`src/rtl/spi_pkg.sv`:
```
// spi_pkg: FSM encoding and frame geometry shared by the SPI slave files
package spi_pkg;
  typedef enum logic [2:0] {IDLE, CMD, RD_FETCH, RD_LOAD, DATA, WAIT_CS} state_e;
  localparam int FRAME_BITS = 16;
  localparam int CMD_BITS = 8;
  localparam int RW_BIT = 7;
endpackage

```
`src/rtl/spi_sync_edge.sv`:
```
// spi_sync_edge: synchronizes one async bit into clk and flags its rising/falling edges
module spi_sync_edge #(
  parameter int SYNC_STAGES = 2
) (
  input  logic clk,
  input  logic rst,
  input  logic async_i,
  output logic level_o,
  output logic rise_o,
  output logic fall_o
);
  logic [SYNC_STAGES-1:0] sync_q;
  logic prev_q;
  always_ff @(posedge clk)
    if (rst) begin
      sync_q <= '0;
      prev_q <= 1'b0;
    end else begin
      sync_q <= {sync_q[SYNC_STAGES-2:0], async_i};
      prev_q <= sync_q[SYNC_STAGES-1];
    end
  assign level_o = sync_q[SYNC_STAGES-1];
  assign rise_o = level_o & ~prev_q;
  assign fall_o = ~level_o & prev_q;
endmodule

```
`src/rtl/spi_slave_ctrl.sv`:
```
// spi_slave_ctrl: mode-0 SPI slave decoding 16-bit frames into register-memory read/write strobes
module spi_slave_ctrl
  import spi_pkg::*;
#(
  parameter int ADDR_W = 4,
  parameter int DATA_W = FRAME_BITS - CMD_BITS,
  parameter int SYNC_STAGES = 2
) (
  input  logic              clk,
  input  logic              rst,
  input  logic              sclk,
  input  logic              cs_n,
  input  logic              mosi,
  output logic              miso,
  output logic              mem_write,
  output logic              mem_read,
  output logic [ADDR_W-1:0] mem_addr,
  output logic [DATA_W-1:0] mem_wdata,
  input  logic [DATA_W-1:0] mem_rdata,
  output logic              frame_done,
  output logic              frame_err
);
  localparam int FW = CMD_BITS + DATA_W;
  localparam int CW = $clog2(FW + 1);
  logic sclk_s, sclk_rise, sclk_fall, cs_s, cs_rise, cs_fall, mosi_s, active, cmd_last, frame_last;
  logic [SYNC_STAGES-1:0] mosi_q;
  logic [DATA_W-1:0] shift;
  state_e state_q, state_d;
  logic [CW-1:0] cnt_q, cnt_d;
  logic [DATA_W-2:0] rx_q, rx_d;
  logic [DATA_W-1:0] tx_q, tx_d, wdata_q, wdata_d;
  logic [ADDR_W-1:0] addr_q, addr_d;
  logic rd_q, rd_d, miso_q, miso_d, write_q, write_d, done_q, done_d, err_q, err_d;

  spi_sync_edge #(.SYNC_STAGES(SYNC_STAGES)) u_sclk (
    .clk(clk), .rst(rst), .async_i(sclk), .level_o(sclk_s), .rise_o(sclk_rise), .fall_o(sclk_fall)
  );
  spi_sync_edge #(.SYNC_STAGES(SYNC_STAGES)) u_cs (
    .clk(clk), .rst(rst), .async_i(cs_n), .level_o(cs_s), .rise_o(cs_rise), .fall_o(cs_fall)
  );

  // mosi only needs the level, kept in step with the sclk synchronizer
  always_ff @(posedge clk)
    mosi_q <= rst ? '0 : {mosi_q[SYNC_STAGES-2:0], mosi};
  assign mosi_s = mosi_q[SYNC_STAGES-1];

  assign shift = {rx_q, mosi_s};
  assign active = state_q inside {CMD, RD_FETCH, RD_LOAD, DATA};
  assign cmd_last = cnt_q == CW'(CMD_BITS - 1);
  assign frame_last = cnt_q == CW'(FW - 1);

  always_comb begin
    state_d = state_q;
    cnt_d = cnt_q;
    rx_d = rx_q;
    tx_d = tx_q;
    rd_d = rd_q;
    miso_d = miso_q;
    addr_d = addr_q;
    wdata_d = wdata_q;
    write_d = 1'b0;
    done_d = 1'b0;
    err_d = 1'b0;
    if (cs_rise && active) begin
      state_d = IDLE;
      err_d = 1'b1;
    end else begin
      case (state_q)
        IDLE: begin
          miso_d = 1'b0;
          if (cs_fall) begin
            state_d = CMD;
            cnt_d = '0;
            rx_d = '0;
          end
        end
        CMD: if (sclk_rise) begin
          rx_d = shift[DATA_W-2:0];
          cnt_d = cnt_q + 1'b1;
          if (cmd_last) begin
            addr_d = shift[ADDR_W-1:0];
            rd_d = shift[RW_BIT];
            state_d = shift[RW_BIT] ? RD_FETCH : DATA;
          end
        end
        RD_FETCH: state_d = RD_LOAD;
        RD_LOAD: begin
          tx_d = mem_rdata;
          state_d = DATA;
        end
        DATA: begin
          if (sclk_fall && rd_q) begin
            miso_d = tx_q[DATA_W-1];
            tx_d = tx_q << 1;
          end
          if (sclk_rise) begin
            rx_d = shift[DATA_W-2:0];
            cnt_d = cnt_q + 1'b1;
            if (frame_last) begin
              state_d = WAIT_CS;
              done_d = 1'b1;
              write_d = ~rd_q;
              wdata_d = rd_q ? wdata_q : shift;
            end
          end
        end
        WAIT_CS: begin
          // last read bit stays on the pin until sclk drops
          miso_d = miso_q & sclk_s;
          state_d = cs_s ? IDLE : WAIT_CS;
        end
        default: state_d = IDLE;
      endcase
    end
  end

  always_ff @(posedge clk)
    if (rst) begin
      state_q <= IDLE;
      cnt_q <= '0;
      rx_q <= '0;
      tx_q <= '0;
      rd_q <= 1'b0;
      miso_q <= 1'b0;
      addr_q <= '0;
      wdata_q <= '0;
      write_q <= 1'b0;
      done_q <= 1'b0;
      err_q <= 1'b0;
    end else begin
      state_q <= state_d;
      cnt_q <= cnt_d;
      rx_q <= rx_d;
      tx_q <= tx_d;
      rd_q <= rd_d;
      miso_q <= miso_d;
      addr_q <= addr_d;
      wdata_q <= wdata_d;
      write_q <= write_d;
      done_q <= done_d;
      err_q <= err_d;
    end

  assign miso = miso_q;
  assign mem_write = write_q;
  assign mem_read = state_q == RD_FETCH;
  assign mem_addr = addr_q;
  assign mem_wdata = wdata_q;
  assign frame_done = done_q;
  assign frame_err = err_q;
endmodule

```
`config.mk`:
```
export PLATFORM = ihp-sg13g2
export DESIGN_NAME = spi_slave_ctrl
export DESIGN_NICKNAME = d
export VERILOG_FILES = /design/src/rtl/spi_pkg.sv /design/src/rtl/spi_sync_edge.sv /design/src/rtl/spi_slave_ctrl.sv
export SDC_FILE = /design/constraint.sdc
export NUM_CORES = 1
export LEC_CHECK = 0
export BUFFER_PORTS_ARGS = -buffer_cell sg13g2_buf_4
export CORE_MARGIN = 20
export CORE_UTILIZATION = 44
export DETAILED_ROUTE_END_ITERATION = 10
export HOLD_SLACK_MARGIN = 0.06
export PLACE_DENSITY = 0.7
export SLEW_MARGIN = 15
export SYNTH_ARGS = -nofsm -noshare
export SYNTH_HDL_FRONTEND = slang
export SYNTH_SLANG_ARGS = --single-unit
```
`constraint.sdc`:
```
create_clock -name clk -period 3.3 [get_ports clk]
set_input_delay 0 -clock clk [delete_from_list [all_inputs] [get_ports clk]]
set_output_delay 0 -clock clk [all_outputs]
set_load 0.02 [all_outputs]
```
==> results of run 1 <==
## cell usage in the layout (no fill, tap or decap), types with 4 or more instances in the layout
cell type      netlist  layout
buf_4                0      38
nand2_2              8       8
dfrbpq_1            48      48
dlygate4sd3_1        0       9
nand3_1              7       7
nand2_1             17      17
a21oi_2              9       9
nand4_1              4       4
inv_1                8       8
tiehi                1      48
o21ai_1             10      10
a21oi_1             15      15
buf_1                7      17
nor3_1               7       7
nand2b_1            20      20
nor2_1               8       8
nor2b_1             14      14
a21o_1               8       8
and2_1              13      13
mux2_1              14      14
nor4_1               5       5
## final cells by class
type / count / area, sq um / area share [%]
Sequential cell: 48 / 2350 / 43.7
Multi-Input combinational cell: 173 / 1810 / 33.7
Timing Repair Buffer: 55 / 691 / 12.8
Tie cell: 48 / 348 / 6.48
Clock buffer: 9 / 131 / 2.43
Inverter: 8 / 43.5 / 0.809
## repair_timing
item | in CTS | in global routing
endpoints found under the hold margin | 9 | 0
hold buffers | 9 | 0
endpoints found under the setup margin | 0 | 0
## cells by family (layout without fill, tap and decap cells)
kind of cell,count (synthesis),count (layout),share of synthesized area (%)
xor+xnor,2,2,0.671
mux,14,14,5.87
other cells,1,48,0.168
compound gates,45,45,11.5
simple gates,112,112,23.9
flops,48,48,54.3
buf+inv,20,72,3.56
## power breakdown
group          total, mW  internal [mW]  switching, mW
registers          0.792          0.789        0.00242
logic             0.0424         0.0210         0.0213
clock network      0.217          0.100          0.116
total               1.05          0.910          0.140
## synthesized netlist by cell type (all sizes together) (6+ instances only)
master / count / share of area [%]
dfrbpq: 48 / 54
nand2: 25 / 4.9
a21oi: 24 / 6.2
nand2b: 21 / 4.5
mux2: 14 / 5.9
nor2b: 14 / 2.9
and2: 13 / 2.7
buf: 12 / 2.6
o21ai: 10 / 2.1
nor2: 9 / 1.6
a21o: 8 / 2.3
inv: 8 / 1.0
nand3: 7 / 1.5
nor3: 7 / 1.5
nor4: 6 / 1.8
## state kept, by name, summed over array words and instances, names as in the netlist
register	cells
miso	1
u_cs.sync_q	2
rx_q	7
mosi_q	2
frame_err	1
tx_q	8
cnt_q	5
u_sclk.sync_q	2
mem_write	1
mem_wdata	8
frame_done	1
u_cs.prev_q	1
state_q	3
u_sclk.prev_q	1
mem_addr	4
rd_q	1
## worst max-delay path: cells and delay by family (launching register included)
kind,cells,cell delay [ns]
mux,1,0.22
flops,1,0.21
simple gates,4,0.88
## worst max path at each step
stage / endpoint / depth (start not counted)
final: mem_addr[3] / 5
after global routing: mem_addr[3] / 5
after CTS: mem_addr[3] / 5
after detailed placement: mem_addr[3] / 5
after global placement: mem_addr[3] / 5
after floorplan: mem_wdata[0] / 6
## metrics by stage
stage / instance area, sq um / cells / setup slack [ns] / hold WS, ns
5_1_grt: 5380 / 341 / 1.74 / 0.0628
2_1_floorplan: 4670 / 289 / 2.15 / 0.0901
4_1_cts: 5380 / 341 / 1.86 / 0.0615
6_report: 5380 / 341 / 1.86 / 0.0637
3_5_place_dp: 5100 / 323 / 1.89 / 0.158
3_3_place_gp: 5100 / 323 / 1.89 / 0.153
## per-layer routing
| metal | share of wire, % | global-route usage, % |
|---|---|---|
| Metal2 | 56 | 13.6 |
| Metal3 | 43 | 8.22 |
| Metal4 | 1.1 | 0 |
| Metal5 | 0.086 | 0 |
==> flow_summary.toml, run 1 <==
[floorplan]
core_area_sq_um = 9340
ios = 30
taps = 0
std_cell_rows = 25
dieHeight_um = 139
start_util_pct = 46.3
chipWidth_um = 139
dieArea_sq_um = 19400

[timing]
slew_violations = 0
hold_viol_final = 0
drv_fanout = 0
rsz0062_at_grt = "no"
fin_crit_sh_pct = 43.5
worst_pin_slew_ns = 0.412
fin_skew_ns = 0.00566
clock.fmax_mhz = 696
min_period_ns = 1.44
fin_tns_setup_ns = 0
setup_viol = 0
max-slew-margin-rel_pct = 83.6

[clock_network]
clkTransAtPathRegs_ns = 0.05
cts_made_buffers = 9
cts_tree = "done"
htree_levels = 3
cts_buffer_depth = 2
cts.sinks = 48
clock_latency_ns = 0.23
cts_root_buffer = "buf_4"
postCtsSetupBuffers = 0
cts_resized = 0

[synth]
netlist_area_sq_um = 4330
syn_inst = 242
synth-seq-area-share_pct = 54.3
yosys_warnings = 1
synth_ff_type = "dfrbpq_1"
avgSynthCellArea_sq_um = 17.9
ys_ff_latch = 48
yosys.cell_types.count = 31

[drt]
drc_errors = 0
ant_nets = 0
metal3_length_um = 3020
metal2Wirelength_um = 3880
routed_wl_um = 6990
dr.first_iter.drc_count = 77
route.metal4.wl_um = 75
dr.pass1.iters = 4
vias_per_cell = 5.34
wl_per_cell_um = 20.5
vias = 1822

[flow_run]
maxCapViolCount = 0

[worst_setup_path]
cp-end-kind = "flip-flop"
crit_start = "cnt_q[1]"
reg2reg_slack_ns = 1.86
critical_path.max_stage_delay_ns = 0.40
r2r_cells = 5
cp_data_arrival_time_ns = 1.55
cp_cell_sequence = "nand3_1 -> nor2_1 -> nand4_1 -> mux2_1 -> and2_1"
critPathMaxFanout = 6
startpoint_type = "flip-flop"
cp_slowest_cell = "nand4_1"
reg2reg_to = "mem_addr[3]"
crit_type = "reg -> reg"
cp.required_ns = 3.42
r2r_start = "cnt_q[1]"

[power]
p_per_area_nw_per_um2 = 195
irDropWorstVdd_uv = 1510
finalPower_mw = 1.05
leakage_nw = 271

[final_layout]
syn2layout_area_growth_pct = 24.3
diodes = 0
finalNetCount = 356
nFillCells = 526
layout-drive-gt1-share_pct = 17.3
fin_util_pct = 57.6

[min_path]
min_to = "tx_q[1]"
holdCritStartpoint = "mem_rdata[1]"
hold_class = "in -> reg"
holdPathStages = 4

[placed_design]
place_congestion = 0.491
hpwl_um = 5390
port_buffers = 29

[global_routing]
antenna_found_initial = 0
grt_use_total_pct = 5.29
grt_pass1_wl_um = 11600
grt_pass1_vias = 1927
grt_max_degree = 9
grt_remaining_overflow = 0

[status]
status = "finished, final reports clean"
Power figures use the tool's default switching activity.
==> run 2: changes to the inputs <==
Clock period 3.3 ns to 1.4 ns, I/O delays scaled along.
==> run 2 against run 1 <==
Non-clock buffer count is 7 higher. Cell area increased by 1.3%. Clock skew about the same. Utilization up 0.74 points. Via count grew 1.6%. Fmax increased by 11%. First-iteration DRC count rose by 2.6%. Worst setup slack lost 1.8 ns. Register-to-register slack got worse by 1.8 ns. Critical endpoint is now rx_q[1].
==> flow_summary.toml, run 2 (same netlist as run 1, synthesis figures left out) <==
[status]
status = "finished, final reports clean"

[global_routing]
grt_pass1_wl_um = 11500
grt_max_degree = 9
antenna_found_initial = 0
grt_pass1_vias = 1908
grt_remaining_overflow = 0
grt_use_total_pct = 5.29

[timing]
fin_skew_ns = 0.00537
fin_tns_setup_ns = 0
drv_fanout = 0
slew_violations = 0
max-slew-margin-rel_pct = 89.5
fin_crit_sh_pct = 92.7
setup_ws_ns = 0.102
rsz0062_at_grt = "no"
hold_viol_final = 0
clock.fmax_mhz = 770
setup_viol = 0
worst_pin_slew_ns = 0.263
min_period_ns = 1.30

[clock_network]
clock_latency_ns = 0.23
htree_levels = 3
cts_tree = "done"
clkTransAtPathRegs_ns = 0.05
cts_root_buffer = "buf_4"
cts_made_buffers = 9
postCtsSetupBuffers = 0
cts.sinks = 48
cts_buffer_depth = 2

[drt]
vias_per_cell = 5.32
dr.pass1.iters = 4
wl_per_cell_um = 20.5
routed_wl_um = 7150
drc_errors = 0
dr.first_iter.drc_count = 79
ant_nets = 0
vias = 1852

[power]
switchingPower_mw = 0.339
leakage_nw = 270
p_sw_share_pct = 13.6
p_clk_share_pct = 20.9
irDropWorstVdd_uv = 3110
combPwrFrac_pct = 4.1
p_int_mw = 2.15
power_frac_seq_pct = 75.0
finalPower_mw = 2.49
p_per_area_nw_per_um2 = 456

[floorplan]
core_area_sq_um = 9340
start_util_pct = 46.3
chipWidth_um = 139
dieHeight_um = 139
ios = 30
dieArea_sq_um = 19400
std_cell_rows = 25
taps = 0

[worst_setup_path]
critPathMaxFanout = 8
endpoint = "rx_q[1]"
r2r_start = "state_q[0]"
r2r_cells = 6
cp_data_arrival_time_ns = 1.41
cp.required_ns = 1.51
crit_type = "reg -> reg"
startpoint_type = "flip-flop"
cp-end-kind = "flip-flop"
reg2reg_to = "rx_q[1]"
reg2reg_slack_ns = 0.10
crit_start = "state_q[0]"

[final_layout]
finalNetCount = 363
diodes = 0
layout-drive-gt1-share_pct = 18.1
syn2layout_area_growth_pct = 25.9
nFillCells = 510
fin_util_pct = 58.3
final_cell_mix = "48 x dfrbpq_1, 48 x tiehi, 38 x buf_4"

[min_path]
hold_class = "in -> reg"
holdCritStartpoint = "mem_rdata[1]"

[flow_run]
maxCapViolCount = 0

[placed_design]
hpwl_um = 5580
place_congestion = 0.491
post-place-ws_ns = 0.123
port_buffers = 29
-- run 2: changes by cell type in the layout (fill, tap and decap cells not counted), sizes merged --
| cell | change |
|---|---|
| buf | +6 |
| dlygate4sd3 | +1 |
-- run 2: worst min-delay path by stage --
| stage | slack, ns | depth (start not counted) | endpoint |
|---|---|---|---|
| floorplan | 0.09 | 1 | mosi_q[0] |
| global placement | 0.15 | 2 | mosi_q[0] |
| detailed placement | 0.15 | 2 | mosi_q[0] |
| CTS | 0.06 | 4 | tx_q[3] |
| global route | 0.08 | 4 | tx_q[1] |
| finish | 0.07 | 4 | tx_q[1] |
-- run 2: repair_timing --
item / CTS / global route
hold endpoints to repair: 11 / 1
endpoints found under the setup margin: 0 / 3
resized for setup: 0 / 1
hold buffers: 9 / 1
-- run 2: final cells by class --
cell class / instances / area (sq um) / area share, %
repair buffers: 62 / 757 / 13.9
tie cells: 48 / 348 / 6.39
flip-flops and latches: 48 / 2350 / 43.2
inverters: 8 / 43.5 / 0.799
clock buffers: 9 / 131 / 2.40
multi-input cells: 173 / 1820 / 33.4
-- run 2: stage by stage --
step                hold WS, ns  instances  cell area [sq um]
global route             0.0789        348               5450
detailed placement        0.154        329               5150
floorplan                0.0901        289               4670
global placement          0.155        329               5150
CTS                      0.0607        347               5430
finish                   0.0703        348               5450
-- run 2: power groups by stage --
| stage | logic (mW) | registers [mW] | clock network [mW] |
|---|---|---|---|
| CTS | 0.0983 | 1.86 | 0.539 |
| floorplan | 0.0523 | 1.89 | 0 |
| detailed placement | 0.0824 | 1.89 | 0 |
| global placement | 0.0816 | 1.89 | 0 |
| finish | 0.102 | 1.87 | 0.520 |
| global route | 0.113 | 1.86 | 0.584 |
-- run 2: worst max-delay path, cell delays in order, from the launching register on --
cell and delay (ns):
dfrbpq_1 0.29, xor2_1 0.18, nand3_1 0.17, a21o_1 0.17, buf_1 0.15, and2_1 0.11, a21o_1 0.10
-- run 2: layer usage --
metal / up-vias / global-route usage (%) / wire, um
Metal1: 1023 / - / -
Metal2: 803 / 13.8 / 3910
Metal3: 26 / 8.06 / 3060
Metal4: 0 / 0 / 176
Metal5: - / 0 / 0
